<file path="src/rtl/ammo_hud_renderer.sv">
// Ammo HUD: magazine count, fire/reload control with a frame-paced reload, and
// a registered RGBA overlay of MAX_AMMO bullet slots drawn from the bullet_img sprite.

module bullet_img (
    input  logic [9:0] i_x,
    input  logic [9:0] i_y,
    output logic [7:0] o_r,
    output logic [7:0] o_g,
    output logic [7:0] o_b,
    output logic       o_a
);
    logic w_on;

    // NOTE: every output of a combinational block gets a default first so no latch is inferred.
    always_comb begin
        w_on = 1'b0;
        if (i_y < 10'd4)       w_on = (i_x >= 10'd4) && (i_x <= 10'd6);
        else if (i_y < 10'd8)  w_on = (i_x >= 10'd2) && (i_x <= 10'd8);
        else if (i_y < 10'd30) w_on = (i_x >= 10'd1) && (i_x <= 10'd9);
        else if (i_y < 10'd32) w_on = (i_x >= 10'd2) && (i_x <= 10'd8);
    end

    // Copper tip over the first 8 rows, brass case below; transparent pixels are black.
    always_comb begin
        o_a = w_on;
        o_r = 8'h00;
        o_g = 8'h00;
        o_b = 8'h00;
        if (w_on) begin
            if (i_y < 10'd8) begin
                o_r = 8'hB8; o_g = 8'h73; o_b = 8'h33;
            end else begin
                o_r = 8'hC8; o_g = 8'h96; o_b = 8'h32;
            end
        end
    end
endmodule

module ammo_hud_renderer #(
    parameter int MAX_AMMO      = 5,
    parameter int SLOT_W        = 11,
    parameter int SLOT_H        = 32,
    parameter int SLOT_GAP      = 1,
    parameter int ORIGIN_X      = 2,
    parameter int ORIGIN_Y      = 446,
    parameter int RELOAD_FRAMES = 30,
    parameter int BLINK_FRAMES  = 16,
    localparam int CW           = $clog2(MAX_AMMO + 1)
) (
    input  logic          i_clk,
    input  logic          i_rst,
    input  logic          i_frame_tick,
    input  logic          i_fire_req,
    input  logic          i_reload_req,
    input  logic [9:0]    i_x,
    input  logic [9:0]    i_y,
    output logic          o_fire_ack,
    output logic [CW-1:0] o_ammo,
    output logic          o_reloading,
    output logic [7:0]    o_r,
    output logic [7:0]    o_g,
    output logic [7:0]    o_b,
    output logic          o_a
);
    localparam logic [1:0] ST_READY  = 2'd0;
    localparam logic [1:0] ST_RELOAD = 2'd1;
    localparam logic [1:0] ST_EMPTY  = 2'd2;

    localparam int PITCH = SLOT_W + SLOT_GAP;
    localparam int FMAX  = (RELOAD_FRAMES > BLINK_FRAMES) ? RELOAD_FRAMES : BLINK_FRAMES;
    localparam int FCW   = (FMAX > 1) ? $clog2(FMAX) : 1;

    logic [1:0]     r_state;
    logic [CW-1:0]  r_ammo;
    logic [FCW-1:0] r_frame_cnt;
    logic           r_blink;
    logic           r_fire_ack;

    logic w_fire_grant;
    logic w_reload_acc;

    // Fire has priority; a granted shot suppresses a same-cycle reload.
    assign w_fire_grant = i_fire_req && (r_ammo != '0);
    assign w_reload_acc = i_reload_req && !w_fire_grant
                          && (r_ammo < CW'(MAX_AMMO)) && (r_state != ST_RELOAD);

    // NOTE: sequential state uses non-blocking assignments so every register samples pre-edge values.
    always_ff @(posedge i_clk) begin
        if (i_rst) begin
            r_state     <= ST_READY;
            r_ammo      <= CW'(MAX_AMMO);
            r_frame_cnt <= '0;
            r_blink     <= 1'b0;
            r_fire_ack  <= 1'b0;
        end else begin
            r_fire_ack <= w_fire_grant;
            if (w_fire_grant) begin
                r_ammo      <= r_ammo - CW'(1);
                r_frame_cnt <= '0;
                r_blink     <= 1'b0;
                r_state     <= (r_ammo == CW'(1)) ? ST_EMPTY : ST_READY;
            end else if (w_reload_acc) begin
                r_state     <= ST_RELOAD;
                r_frame_cnt <= '0;
                r_blink     <= 1'b0;
            end else if (i_frame_tick && r_state == ST_RELOAD) begin
                if (r_frame_cnt == FCW'(RELOAD_FRAMES - 1)) begin
                    r_frame_cnt <= '0;
                    if (r_ammo < CW'(MAX_AMMO)) r_ammo <= r_ammo + CW'(1);
                    if (r_ammo + CW'(1) == CW'(MAX_AMMO)) r_state <= ST_READY;
                end else begin
                    r_frame_cnt <= r_frame_cnt + FCW'(1);
                end
            end else if (i_frame_tick && r_state == ST_EMPTY) begin
                if (r_frame_cnt == FCW'(BLINK_FRAMES - 1)) begin
                    r_frame_cnt <= '0;
                    r_blink     <= ~r_blink;
                end else begin
                    r_frame_cnt <= r_frame_cnt + FCW'(1);
                end
            end
        end
    end

    logic       w_hit_x;
    logic       w_in_y;
    logic [3:0] w_idx;
    logic [9:0] w_sx;
    logic [9:0] w_sy;
    logic [7:0] w_sp_r, w_sp_g, w_sp_b;
    logic       w_sp_a;

    // Slots are disjoint, so at most one iteration can match.
    always_comb begin
        w_hit_x = 1'b0;
        w_idx   = '0;
        w_sx    = '0;
        for (int i = 0; i < MAX_AMMO; i++) begin
            if ({1'b0, i_x} >= 11'(ORIGIN_X + i * PITCH) &&
                {1'b0, i_x} <  11'(ORIGIN_X + i * PITCH + SLOT_W)) begin
                w_hit_x = 1'b1;
                w_idx   = 4'(i);
                w_sx    = i_x - 10'(ORIGIN_X + i * PITCH);
            end
        end
    end

    assign w_in_y = ({1'b0, i_y} >= 11'(ORIGIN_Y)) && ({1'b0, i_y} < 11'(ORIGIN_Y + SLOT_H));
    assign w_sy   = i_y - 10'(ORIGIN_Y);

    bullet_img u_sprite (
        .i_x (w_sx),
        .i_y (w_sy),
        .o_r (w_sp_r),
        .o_g (w_sp_g),
        .o_b (w_sp_b),
        .o_a (w_sp_a)
    );

    always_ff @(posedge i_clk) begin
        if (i_rst) begin
            o_r <= 8'h00;
            o_g <= 8'h00;
            o_b <= 8'h00;
            o_a <= 1'b0;
        end else begin
            o_r <= 8'h00;
            o_g <= 8'h00;
            o_b <= 8'h00;
            o_a <= 1'b0;
            if (w_hit_x && w_in_y) begin
                if (r_state == ST_EMPTY && r_blink) begin
                    o_a <= w_sp_a;
                    o_r <= w_sp_a ? 8'hFF : 8'h00;
                end else if (w_idx < 4'(r_ammo)) begin
                    o_r <= w_sp_r;
                    o_g <= w_sp_g;
                    o_b <= w_sp_b;
                    o_a <= w_sp_a;
                end else if (w_idx == 4'(r_ammo) && r_state == ST_RELOAD) begin
                    o_r <= w_sp_r >> 1;
                    o_g <= w_sp_g >> 1;
                    o_b <= w_sp_b >> 1;
                    o_a <= w_sp_a;
                end
            end
        end
    end

    assign o_fire_ack  = r_fire_ack;
    assign o_ammo      = r_ammo;
    assign o_reloading = (r_state == ST_RELOAD);
endmodule
</file>
<file path="config.mk">
export PLATFORM = ihp-sg13g2
export DESIGN_NAME = ammo_hud_renderer
export DESIGN_NICKNAME = d
export VERILOG_FILES = /design/src/rtl/ammo_hud_renderer.sv
export SDC_FILE = /design/constraint.sdc
export NUM_CORES = 1
export LEC_CHECK = 0
export BUFFER_PORTS_ARGS = -buffer_cell sg13g2_buf_2
export CAP_MARGIN = 10
export CORE_UTILIZATION = 25
export DETAILED_ROUTE_END_ITERATION = 6
export GPL_ROUTABILITY_DRIVEN = 0
export PLACE_DENSITY = 0.47
export SLEW_MARGIN = 20
export SYNTH_ARGS = -nofsm -noshare
export SYNTH_HDL_FRONTEND = slang
export SYNTH_SLANG_ARGS = --single-unit
</file>
<file path="constraint.sdc">
create_clock -name i_clk -period 2.1 [get_ports i_clk]
set_input_delay 0.315 -clock i_clk [delete_from_list [all_inputs] [get_ports i_clk]]
set_output_delay 0.315 -clock i_clk [all_outputs]
set_load 0.03 [all_outputs]
</file>
==> impl_results.rst, run 1 <==
.. list-table::
   :header-rows: 1

   * - Metric
     - Value
   * - Outcome
     - completed
   * - Number of routed nets with antenna violations
     - 0
   * - Total track usage
     - 4.25%
   * - Worst Setup Start Kind
     - input pin
   * - Slowest cell delay on critical path
     - 0.18 ns
   * - Number of optimization iterations in the first detailed-route pass
     - 4
   * - Final setup violation count
     - 0
   * - Count of distinct cell types in the synthesized netlist
     - 37
   * - Number of max-fanout violations in the final report
     - 0
   * - Cell taking the most area after synthesis
     - dfrbpq_1
   * - Remaining global-route overflow
     - 0
   * - Most common library cell in the layout ignoring fill and taps
     - buf_2
   * - Tapcells inserted
     - 0
   * - Core area
     - 0.0159 mm^2
   * - Unrepaired setup endpoints after global routing
     - no
   * - Slew of the pin with the lowest slew margin
     - 0.213 ns
   * - Number of register bits inferred by synthesis
     - 29
   * - Count of hold buffers inserted by post-cts repair
     - 0
   * - Timing-limited maximum frequency
     - 604 MHz
   * - Height of the die
     - 163 um
   * - Number of sinks on the clock net
     - 29
   * - Tmin final
     - 1.66 ns
   * - Synthesis Warnings
     - 1
   * - Mean instance size in the synthesized netlist
     - 14.7 um^2
   * - Post-CTS Setup Bufs
     - 0
   * - Hold slack
     - 0.257 ns
   * - Critical path's slowest cell
     - mux2_1
   * - Final HPWL DP
     - 6610 um
   * - Crit path buffers/inverters
     - 3
   * - Path class of the lowest-slack min-delay path
     - input pin to flop
   * - Initial core utilization
     - 25.7%
   * - Leading cell types in the layout, fill and taps excluded
     - 52 x buf_2, 29 x dfrbpq_1, 29 x tiehi
   * - Synthesis-to-finish area growth
     - 12.5%
   * - TritonCTS clock tree
     - done
   * - Top area cells in the synthesized netlist
     - dfrbpq_1 35%, o21ai_1 5.8%, buf_16 5.5%
   * - Routed wire per std cell
     - 22.0 um
   * - Starting DRC count in detailed routing
     - 116
   * - Share of the cycle needed by the critical path after routing
     - 78.8%
   * - Final layout net count
     - 389
   * - Buffers on Ports
     - 50
   * - Number of antenna violations at the first check in global routing
     - 0
   * - Largest fanout on the critical path
     - 8
   * - Post-Synthesis Cells
     - 278
   * - Total wirelength of the detailed-routed design
     - 8040 um
   * - Startpoint-to-endpoint class of the critical path
     - input pin to flop
   * - Mapped Area
     - 0.00410 mm^2
   * - Number of levels the H-tree was split into
     - 3
   * - Antenna cells
     - 0
   * - Worst slew margin relative to its limit
     - 91.5%
   * - Share of cells above drive strength 1
     - 20.8%
   * - Number of gates resized after CTS
     - 0
   * - Clock-pin slew of the registers on the worst-case setup and hold paths
     - 0.04 ns
   * - Ordered cell list for the critical path
     - buf_2, buf_1, nor2b_2, a22oi_1, a22oi_1, and2_1, mux2_1, nor4_2, a21oi_2, buf_1, a221oi_1
   * - Width of the chip
     - 163 um
   * - Setup Total Neg Slack
     - 0 ns
   * - Wire length of the first global-routing pass
     - 12800 um
   * - Layout filler cell count
     - 1123
   * - Top delay family on crit path
     - simple AND/OR/NAND/NOR gates
   * - Required arrival time at the worst endpoint
     - 2.17 ns
   * - Die outline area
     - 0.0266 mm^2
   * - Area of the multi-input gates
     - 0.00214 mm^2
   * - Number of max-cap violations
     - 0
   * - Post-route DRC
     - 0
   * - Static leakage
     - 0.716 uW
   * - Peak supply drop
     - 2.75 mV
   * - Share of Yosys cell area claimed by the top area cell type
     - 34.7%
   * - Clock insertion delay at the later pin of the skew report
     - 0.22 ns
   * - Buffers from clock root to sink, at most
     - 2
   * - Clock buffers created by TritonCTS
     - 9
   * - Power density of the placed cells
     - 263 mW/mm^2
   * - Vias per inst
     - 5.52
   * - Number of placement rows
     - 33
   * - Number of endpoints with negative hold slack in the final report
     - 0
   * - Sequential cell area
     - 0.00142 mm^2
   * - Worst-case clock skew
     - 0.00570 ns
   * - Critical Path End Type
     - flop
   * - Arr. time, crit path
     - 1.73 ns
   * - Via count of the first global-routing pass
     - 2125
   * - Largest net degree at the start of global routing
     - 9
   * - Max Slew Vio Count
     - 0
   * - Buffer cell driving the clock tree root
     - buf_4
   * - I/O pins
     - 55
   * - Total number of vias
     - 2015
   * - Sequential cell area fraction in the yosys report
     - 34.7%
==> where the power goes <==
group | internal [uW] | switching, uW
Sequential | 751 | 5.68
Combinational | 62.6 | 91.4
Clock | 161 | 139
Total | 974 | 236
==> per-layer routing <==
layer | wire length [um] | up-vias | global-route usage, %
Metal4 | 60 | 0 | 0
Metal5 | 0 | - | 0
Metal2 | 4240 | 877 | 10.2
Metal1 | - | 1119 | -
Metal3 | 3740 | 19 | 7.14
==> stage by stage <==
stage               total power, uW  utilization (%)  cell area [um^2]  worst slack (ns)  cells
floorplan                       896                -              4310             0.509    308
global placement                919             28.0              4460             0.230    353
detailed placement              919             28.0              4460             0.220    353
CTS                            1230             28.9              4610             0.452    365
global route                   1270             28.9              4610             0.329    365
finish                         1210             28.9              4610             0.445    365
==> synthesized netlist by cell type <==
cell,n
dfrbpq_1,29
nand2_1,27
nor2_1,26
o21ai_1,26
a21oi_1,23
inv_1,15
buf_1,13
nand3b_1,9
nand2b_1,8
a21o_1,7
a221oi_1,7
a22oi_1,7
nand3_1,7
nor3_1,7
and2_1,6
mux2_1,6
buf_16,5
buf_8,5
nor2b_1,5
xnor2_1,5
nand4_1,4
nor2b_2,4
xor2_1,4
nor3_2,3
nor4_1,3
nor4_2,3
or2_1,3
and3_1,2
a21oi_2,1
nand2b_2,1
nor2_2,1
or3_1,1
or3_2,1
or4_1,1
or4_2,1
tiehi,1
tielo,1
==> worst paths after layout <==
kind	from	endpoint	slack (ns)	cells past startpoint
max	i_x[2]	o_r[4]	0.44	11
min	i_rst	o_ammo[1]	0.26	2
max reg2reg	o_ammo[0]	o_g[4]	0.74	9
min reg2reg	r_frame_cnt[3]	r_frame_cnt[3]	0.32	2
==> worst register-to-register path: stages, from the launching register on <==
cell	delay, ns
dfrbpq_1	0.20
buf_1	0.19
inv_1	0.09
a21oi_1	0.08
a22oi_1	0.09
a21oi_1	0.09
o21ai_1	0.11
nand2_1	0.11
nand3b_1	0.15
o21ai_1	0.11
==> kinds of logic (layout without fill, tap and decap cells) <==
kind of cell | count (synthesis) | in the layout | synth area share, %
AND/OR/NAND/NOR | 123 | 123 | 28.7
AO/OA/AOI/OAI | 71 | 71 | 17.7
buffers and inverters | 38 | 95 | 12.7
flip-flops | 29 | 29 | 34.7
XOR/XNOR | 9 | 9 | 3.19
multiplexers | 6 | 6 | 2.66
other | 2 | 32 | 0.354
==> cell type report <==
cell class | count | area share (%)
clock inverters | 3 | 0.354
inverters | 15 | 1.77
tie cells | 32 | 5.04
multi-input cells | 209 | 46.4
repair buffers | 68 | 12.8
clock buffers | 9 | 2.83
flip-flops and latches | 29 | 30.8
==> state kept, by name, indices dropped and copies added (netlist names) <==
name / flops
r_frame_cnt: 5
o_g: 6
o_fire_ack: 1
r_blink: 1
r_state: 2
o_ammo: 3
o_r: 7
o_a: 1
o_b: 3
Note: power is estimated with default switching activity, not from simulation.
==> run 2, diff against run 1 <==
ABC_AREA = 1   (was default)
PLACE_DENSITY = 0.48   (was 0.47)
clock period = 1.58 ns   (was 2.1 ns; I/O delays follow)
==> run 2 against run 1 <==
Effect of this change:
- setup slack got worse by 0.40 ns
- sequential share of layout area fell by 2.2 points
- register-to-register slack got worse by 0.43 ns
- combinational power rose by 44%
- via count rose by 0.79%
- clock power rose by 30%
- clock-buffer cell count did not move
- largest power group unchanged
==> impl_results.rst, run 2 <==
.. list-table::
   :header-rows: 1

   * - Metric
     - Value
   * - Setup slack at placement
     - -0.239 ns (-0.459 ns)
   * - Endpoint of the worst-slack reg-to-reg timing path
     - r_frame_cnt[4]
   * - Number of optimization iterations in the first detailed-route pass
     - 4 (unchanged)
   * - TritonCTS clock tree
     - done
   * - Arr. time, crit path
     - 1.63 ns (-0.10 ns)
   * - Largest fanout on the critical path
     - 5 (-3)
   * - Final setup violation count
     - 0 (unchanged)
   * - Detail Route Metal4 WL
     - 19 um (-68%)
   * - Required arrival time at the worst endpoint
     - 1.68 ns (-0.49 ns)
   * - Sequential cell area fraction in the yosys report
     - 39.9% (+5.2 points)
   * - Power density of the placed cells
     - 329 mW/mm^2 (+25%)
   * - Beginning of the worst register-to-register path
     - o_ammo[1]
   * - Largest Register
     - o_r
   * - Most common library cell in the layout ignoring fill and taps
     - buf_1
   * - Unrepaired setup endpoints after global routing
     - yes
   * - Count of distinct cell types in the synthesized netlist
     - 28 (-24%)
   * - Most used standard cells in the synthesized netlist
     - 52 x nand2_1, 37 x inv_1, 32 x nand3_1
   * - Wire length of the first global-routing pass
     - 11600 um (-9.8%)
   * - Clock buffers created by TritonCTS
     - 9 (unchanged)
   * - R2r setup slk
     - 0.31 ns (-0.43 ns)
   * - Number of register bits inferred by synthesis
     - 29 (unchanged)
   * - Total track usage
     - 4.19% (-0.060 points)
   * - Synthesis-to-finish area growth
     - 39.7%
   * - Top area cells in the synthesized netlist
     - dfrbpq_1 40%, nand2_1 11%, nand3_1 8.2%
   * - Path class of the lowest-slack min-delay path
     - input pin to flop
   * - Final layout net count
     - 461 (+19%)
   * - Height of the die
     - 154 um (-5.3%)
   * - Clock-pin slew of the registers on the worst-case setup and hold paths
     - 0.04 ns (about the same)
   * - Largest net degree at the start of global routing
     - 9 (unchanged)
   * - Number of levels the H-tree was split into
     - 3 (unchanged)
   * - Total number of vias
     - 2031 (+0.79%)
   * - Leading cell types in the layout, fill and taps excluded
     - 65 x buf_1, 51 x buf_2, 47 x nand2_1
   * - Mapped Area
     - 0.00356 mm^2 (-13%)
   * - Outcome
     - completed
   * - Routed wire per std cell
     - 16.1 um (-27%)
   * - Hold Path Depth
     - 2 (unchanged)
   * - Core area
     - 0.0139 mm^2 (-12%)
   * - Critical Path End Type
     - flop
   * - Remaining global-route overflow
     - 0 (unchanged)
   * - Max Slew Vio Count
     - 0 (unchanged)
   * - Tapcells inserted
     - 0 (unchanged)
   * - Post-route DRC
     - 0 (unchanged)
   * - Number of placement rows
     - 31 (-6.1%)
   * - Worst Setup Start Kind
     - input pin
   * - Worst Hold Launch
     - i_rst
   * - Setup Total Neg Slack
     - 0 ns (unchanged)
   * - Worst-case clock skew
     - 0.00577 ns (+0.0000761 ns)
   * - Buffer cell driving the clock tree root
     - buf_4
   * - Largest register FFs
     - 7 (unchanged)
   * - Die outline area
     - 0.0238 mm^2 (-10%)
   * - Buffers from clock root to sink, at most
     - 2 (unchanged)
   * - Antenna cells
     - 0 (unchanged)
   * - Number of sinks on the clock net
     - 29 (unchanged)
   * - Peak supply drop
     - 3.03 mV (+10%)
   * - Layout filler cell count
     - 958 (-15%)
   * - Number of routed nets with antenna violations
     - 0 (unchanged)
   * - Worst-case reg-to-reg path depth
     - 9 (unchanged)
   * - Buffers on Ports
     - 50 (unchanged)
   * - Share of the cycle needed by the critical path after routing
     - 97.4%
   * - Static leakage
     - 0.575 uW (-20%)
   * - Final HPWL DP
     - 5900 um (-11%)
   * - Cell taking the most area after synthesis
     - dfrbpq_1
   * - Width of the chip
     - 154 um (-5.3%)
   * - Share of cells above drive strength 1
     - 25.9% (+5.0 points)
   * - Startpoint-to-endpoint class of the critical path
     - input pin to flop
   * - Tmin final
     - 1.54 ns
   * - Metal2 layer wirelength in the final routing
     - 3600 um (-15%)
   * - Largest registers in the final layout
     - o_r x7, o_g x6, r_frame_cnt x5
   * - Most used DFF post-synth
     - dfrbpq_1
   * - Starting DRC count in detailed routing
     - 81 (-30%)
   * - Worst-case hold path end point
     - r_state[1]
   * - Synthesis Warnings
     - 1 (unchanged)
   * - Post-Synthesis Cells
     - 284 (+2.2%)
   * - Count leader, synth
     - nand2_1
   * - Number of max-fanout violations in the final report
     - 0 (unchanged)
   * - Timing-limited maximum frequency
     - 650 MHz
   * - I/O pins
     - 55 (unchanged)
   * - Via count of the first global-routing pass
     - 2131 (+0.28%)
   * - Worst slew margin relative to its limit
     - 92.8% (+1.3 points)
   * - Routed Metal3 length
     - 3440 um (-8.2%)
   * - Number of max-cap violations
     - 0 (unchanged)
   * - Mean instance size in the synthesized netlist
     - 12.5 um^2 (-15%)
   * - Least setup slack across all paths after layout
     - 0.0418 ns (-0.403 ns)
   * - Total wirelength of the detailed-routed design
     - 7050 um (-12%)
   * - Slew of the pin with the lowest slew margin
     - 0.180 ns (-0.0332 ns)
   * - Number of endpoints with negative hold slack in the final report
     - 0 (unchanged)
   * - Initial core utilization
     - 25.5% (-0.20 points)
   * - Vias per inst
     - 4.65 (-16%)
   * - Share of Yosys cell area claimed by the top area cell type
     - 39.9% (+5.2 points)
   * - Clock insertion delay at the later pin of the skew report
     - 0.22 ns (about the same)
   * - Number of antenna violations at the first check in global routing
     - 0 (unchanged)
==> run 2: area by class of cell <==
cell class                 instances  area (um^2)  share of cell area [%]
clock buffer                       9          131                    2.63
clock inverter                     3         16.3                   0.328
inverter                          38          210                    4.23
multi-input combinational        206         1930                    38.8
sequential                        29         1420                    28.6
tie                               32          232                    4.67
timing repair buffer             120         1030                    20.8
==> run 2: where the power goes <==
part	switching (uW)	total [uW]	internal [uW]
Combinational	131	221	90.4
Clock	177	391	213
Sequential	14.8	1020	1010
==> run 2: cell families after synthesis <==
kind of cell           after synthesis  share of synthesized area, %
AND/OR/NAND/NOR                    174                          43.1
buffers and inverters               47                          7.70
flip-flops                          29                          39.9
other                                2                         0.408
AO/OA/AOI/OAI                       29                          7.70
XOR/XNOR                             3                          1.22
==> run 2: how the worst max path moves through the flow <==
| stage | startpoint | endpoint | slack [ns] | cells after the start |
|---|---|---|---|---|
| 6_report | i_x[6] | o_r[4] | 0.04 | 20 |
| 3_5_place_dp | i_x[6] | o_r[4] | -0.24 | 17 |
| 4_1_cts | i_x[6] | o_r[4] | 0.0007 | 17 |
| 5_1_grt | i_x[9] | o_r[4] | -0.11 | 20 |
| 2_1_floorplan | i_x[6] | o_r[4] | 0.003 | 17 |
| 3_3_place_gp | i_x[6] | o_r[4] | -0.21 | 14 |
==> run 2: per-layer routing <==
| layer | vias to the layer above | GRT usage (%) | share of wire, % |
|---|---|---|---|
| Metal5 | - | 0 | 0 |
| Metal4 | 0 | 0 | 0.27 |
| Metal3 | 6 | 7.42 | 49 |
| Metal2 | 824 | 9.53 | 51 |
| Metal1 | 1201 | - | - |
==> run 2: worst max-delay path, cell delays in order <==
cell and delay, ns:
buf_8 0.06, nor2_2 0.08, nand3_1 0.10, buf_4 0.10
nor2_2 0.07, nand2_2 0.06, nand3_1 0.06, nand2_2 0.05
nor2_2 0.11, nor2_2 0.06, nor2_2 0.06, nand3_1 0.09
nand2_2 0.05, nand2_2 0.04, nand2_2 0.05, nand4_1 0.12
buf_4 0.11, nand2_2 0.04, nand2_2 0.05, nand2_1 0.03
==> run 2: repair_timing <==
| item | 4_1_cts | 5_1_grt |
|---|---|---|
| setup endpoints to repair | 0 | 16 |
| resized for setup | 0 | 24 |
| hold buffers | 0 | 0 |
| setup buffers | 0 | 7 |
==> run 2: per-stage QoR <==
stage	instance area [um^2]	hold slack [ns]	utilization, %	std cells	total power [uW]
finish	4970	0.201	35.6	437	1640
global route	4970	0.182	35.6	437	1710
CTS	4780	0.181	34.3	430	1650
detailed placement	4630	0.296	33.2	418	1240
global placement	4630	0.292	33.2	418	1240
floorplan	3780	0.277	-	314	1160
==> run 3, diff against run 2 <==
ABC_AREA = default   (was 1)
PLACE_DENSITY = 0.47   (was 0.48)
SETUP_SLACK_MARGIN = 0.15   (was default)
==> run 3 against run 2 <==
Effect of this change:
- first-iteration DRC count rose by 54%
- critical path depth shrank 8
- worst hold slack got worse by 0.029 ns
==> impl_results.rst, run 3 (synthesized netlist as in run 1, its figures left out) <==
.. list-table::
   :header-rows: 1

   * - Metric
     - Value
   * - Outcome
     - completed
   * - Hold slack
     - 0.172 ns (-0.0289 ns)
   * - R2r setup slk
     - 0.33 ns (+0.02 ns)
   * - Height of the die
     - 163 um (+5.6%)
   * - Share of the core filled with cells in the final layout
     - 33.1% (-2.5 points)
   * - TritonCTS clock tree
     - done
   * - Peak supply drop
     - 4.94 mV (+63%)
   * - Total track usage
     - 4.38% (+0.19 points)
   * - Max Slew Vio Count
     - 0 (unchanged)
   * - Initial core utilization
     - 25.7% (+0.20 points)
   * - Worst-case hold path end point
     - o_ammo[1]
   * - Final layout net count
     - 439 (-4.8%)
   * - Beginning of the worst register-to-register path
     - o_ammo[0]
   * - Largest Register
     - o_r
   * - Worst Hold Launch
     - i_rst
   * - Core area
     - 0.0159 mm^2 (+14%)
   * - Required arrival time at the worst endpoint
     - 1.66 ns (-0.02 ns)
   * - Number of levels the H-tree was split into
     - 3 (unchanged)
   * - Total wirelength of the detailed-routed design
     - 8380 um (+19%)
   * - Worst-case clock skew
     - 0.00718 ns (+0.00140 ns)
   * - Wire length of the first global-routing pass
     - 13300 um (+15%)
   * - Critical Path End Type
     - flop
   * - Slew of the pin with the lowest slew margin
     - 0.207 ns (+0.0269 ns)
   * - Tapcells inserted
     - 0 (unchanged)
   * - Timing-limited maximum frequency
     - 720 MHz (+11%)
   * - Endpoint of the worst-slack reg-to-reg timing path
     - o_r[4]
   * - Tmin final
     - 1.39 ns (-0.150 ns)
   * - Most common library cell in the layout ignoring fill and taps
     - buf_2
   * - Static leakage
     - 0.683 uW (+19%)
   * - Number of max-fanout violations in the final report
     - 0 (unchanged)
   * - Total number of vias
     - 2180 (+7.3%)
   * - Clock buffers created by TritonCTS
     - 9 (unchanged)
   * - Clock-pin slew of the registers on the worst-case setup and hold paths
     - 0.04 ns (about the same)
   * - Number of optimization iterations in the first detailed-route pass
     - 4 (unchanged)
   * - Number of routed nets with antenna violations
     - 0 (unchanged)
   * - Number of antenna violations at the first check in global routing
     - 0 (unchanged)
   * - Antenna cells
     - 0 (unchanged)
   * - Die outline area
     - 0.0266 mm^2 (+12%)
   * - Largest fanout on the critical path
     - 7 (+2)
   * - Final HPWL DP
     - 6710 um (+14%)
   * - Starting DRC count in detailed routing
     - 125 (+54%)
   * - Clock insertion delay at the later pin of the skew report
     - 0.22 ns (about the same)
   * - Buffers on Ports
     - 50 (unchanged)
   * - Largest net degree at the start of global routing
     - 9 (unchanged)
   * - Leading cell types in the layout, fill and taps excluded
     - 56 x buf_2, 48 x buf_1, 29 x dfrbpq_1, 29 x tiehi
   * - Via count of the first global-routing pass
     - 2269 (+6.5%)
   * - Synthesis-to-finish area growth
     - 28.7%
   * - Routed wire per std cell
     - 20.2 um (+25%)
   * - Hold Path Depth
     - 2 (unchanged)
   * - Width of the chip
     - 163 um (+5.6%)
   * - Number of max-cap violations
     - 0 (unchanged)
   * - Number of sinks on the clock net
     - 29 (unchanged)
   * - Unrepaired setup endpoints after global routing
     - yes
   * - I/O pins
     - 55 (unchanged)
   * - Arr. time, crit path
     - 1.47 ns (-0.16 ns)
   * - Remaining global-route overflow
     - 0 (unchanged)
   * - Largest registers in the final layout
     - o_r x7, o_g x6, r_frame_cnt x5
   * - Path class of the lowest-slack min-delay path
     - input pin to flop
   * - Final setup violation count
     - 0 (unchanged)
   * - Startpoint-to-endpoint class of the critical path
     - input pin to flop
   * - Number of endpoints with negative hold slack in the final report
     - 0 (unchanged)
   * - Share of cells above drive strength 1
     - 25.3% (-0.56 points)
   * - Worst-case reg-to-reg path depth
     - 9 (unchanged)
   * - Share of the cycle needed by the critical path after routing
     - 87.9% (-9.5 points)
   * - Buffers from clock root to sink, at most
     - 2 (unchanged)
   * - Overall power
     - 1660 uW (+1.7%)
   * - Buffer cell driving the clock tree root
     - buf_4
   * - Power density of the placed cells
     - 316 mW/mm^2 (-4.1%)
   * - Largest register FFs
     - 7 (unchanged)
   * - Post-route DRC
     - 0 (unchanged)
   * - Vias per inst
     - 5.25 (+13%)
   * - Worst slew margin relative to its limit
     - 91.7% (-1.1 points)
   * - Number of placement rows
     - 33 (+6.5%)
   * - Worst Setup Start Kind
     - input pin
## run 3: worst max-delay path by stage
stage | cells past startpoint | startpoint | slack [ns] | to
floorplan | 11 | i_x[3] | 0.09 | o_r[4]
global placement | 11 | i_x[3] | -0.08 | o_r[6]
detailed placement | 11 | i_x[1] | -0.10 | o_a
CTS | 12 | i_x[2] | 0.15 | o_g[4]
global route | 12 | i_x[2] | 0.12 | o_r[4]
finish | 12 | i_x[2] | 0.19 | o_r[4]
## run 3: timing repair
action,4_1_cts,5_1_grt
pin swaps,0,20
endpoints found under the setup margin,1,17
hold endpoints to repair,0,0
resized for setup,1,36
hold buffers,0,0
setup buffers,0,7
## run 3: layout make-up
type | count | area (um^2)
timing repair buffer | 118 | 1200
sequential | 29 | 1420
clock inverter | 3 | 16.3
tie | 32 | 232
fill | 1107 | 10700
multi-input combinational | 209 | 2190
clock buffer | 9 | 131
inverter | 15 | 81.6
## run 3: per-layer routing
layer   up-vias  routed length, um  global-route usage, %  share of wire, %
Metal5        -                  0                      0                 0
Metal1     1217                  -                      -                 -
Metal4        0                 61                      0              0.73
Metal2      946               4330                   10.2                52
Metal3       17               3980                   7.52                48
## run 3: worst max-delay path, cell delays in order
cell,delay [ns]
buf_16,0.06
buf_8,0.08
buf_8,0.07
nor3_2,0.12
o21ai_1,0.11
a22oi_1,0.14
a21oi_1,0.10
o21ai_1,0.18
buf_1,0.11
and2_1,0.10
and2_1,0.09
a221oi_1,0.07
## run 3: metrics by stage
step | cell area [um^2] | TNS (ns) | std cells | setup slack, ns
2_1_floorplan | 4320 | 0 | 308 | 0.0919
3_3_place_gp | 4810 | -0.820 | 396 | -0.0767
3_5_place_dp | 4810 | -0.932 | 396 | -0.104
4_1_cts | 4960 | 0 | 408 | 0.152
5_1_grt | 5270 | 0 | 415 | 0.116
6_report | 5270 | 0 | 415 | 0.192
## run 3: power by group
part / internal [uW] / switching (uW)
clock: 214 / 185
combinational: 125 / 134
sequential: 998 / 7.96
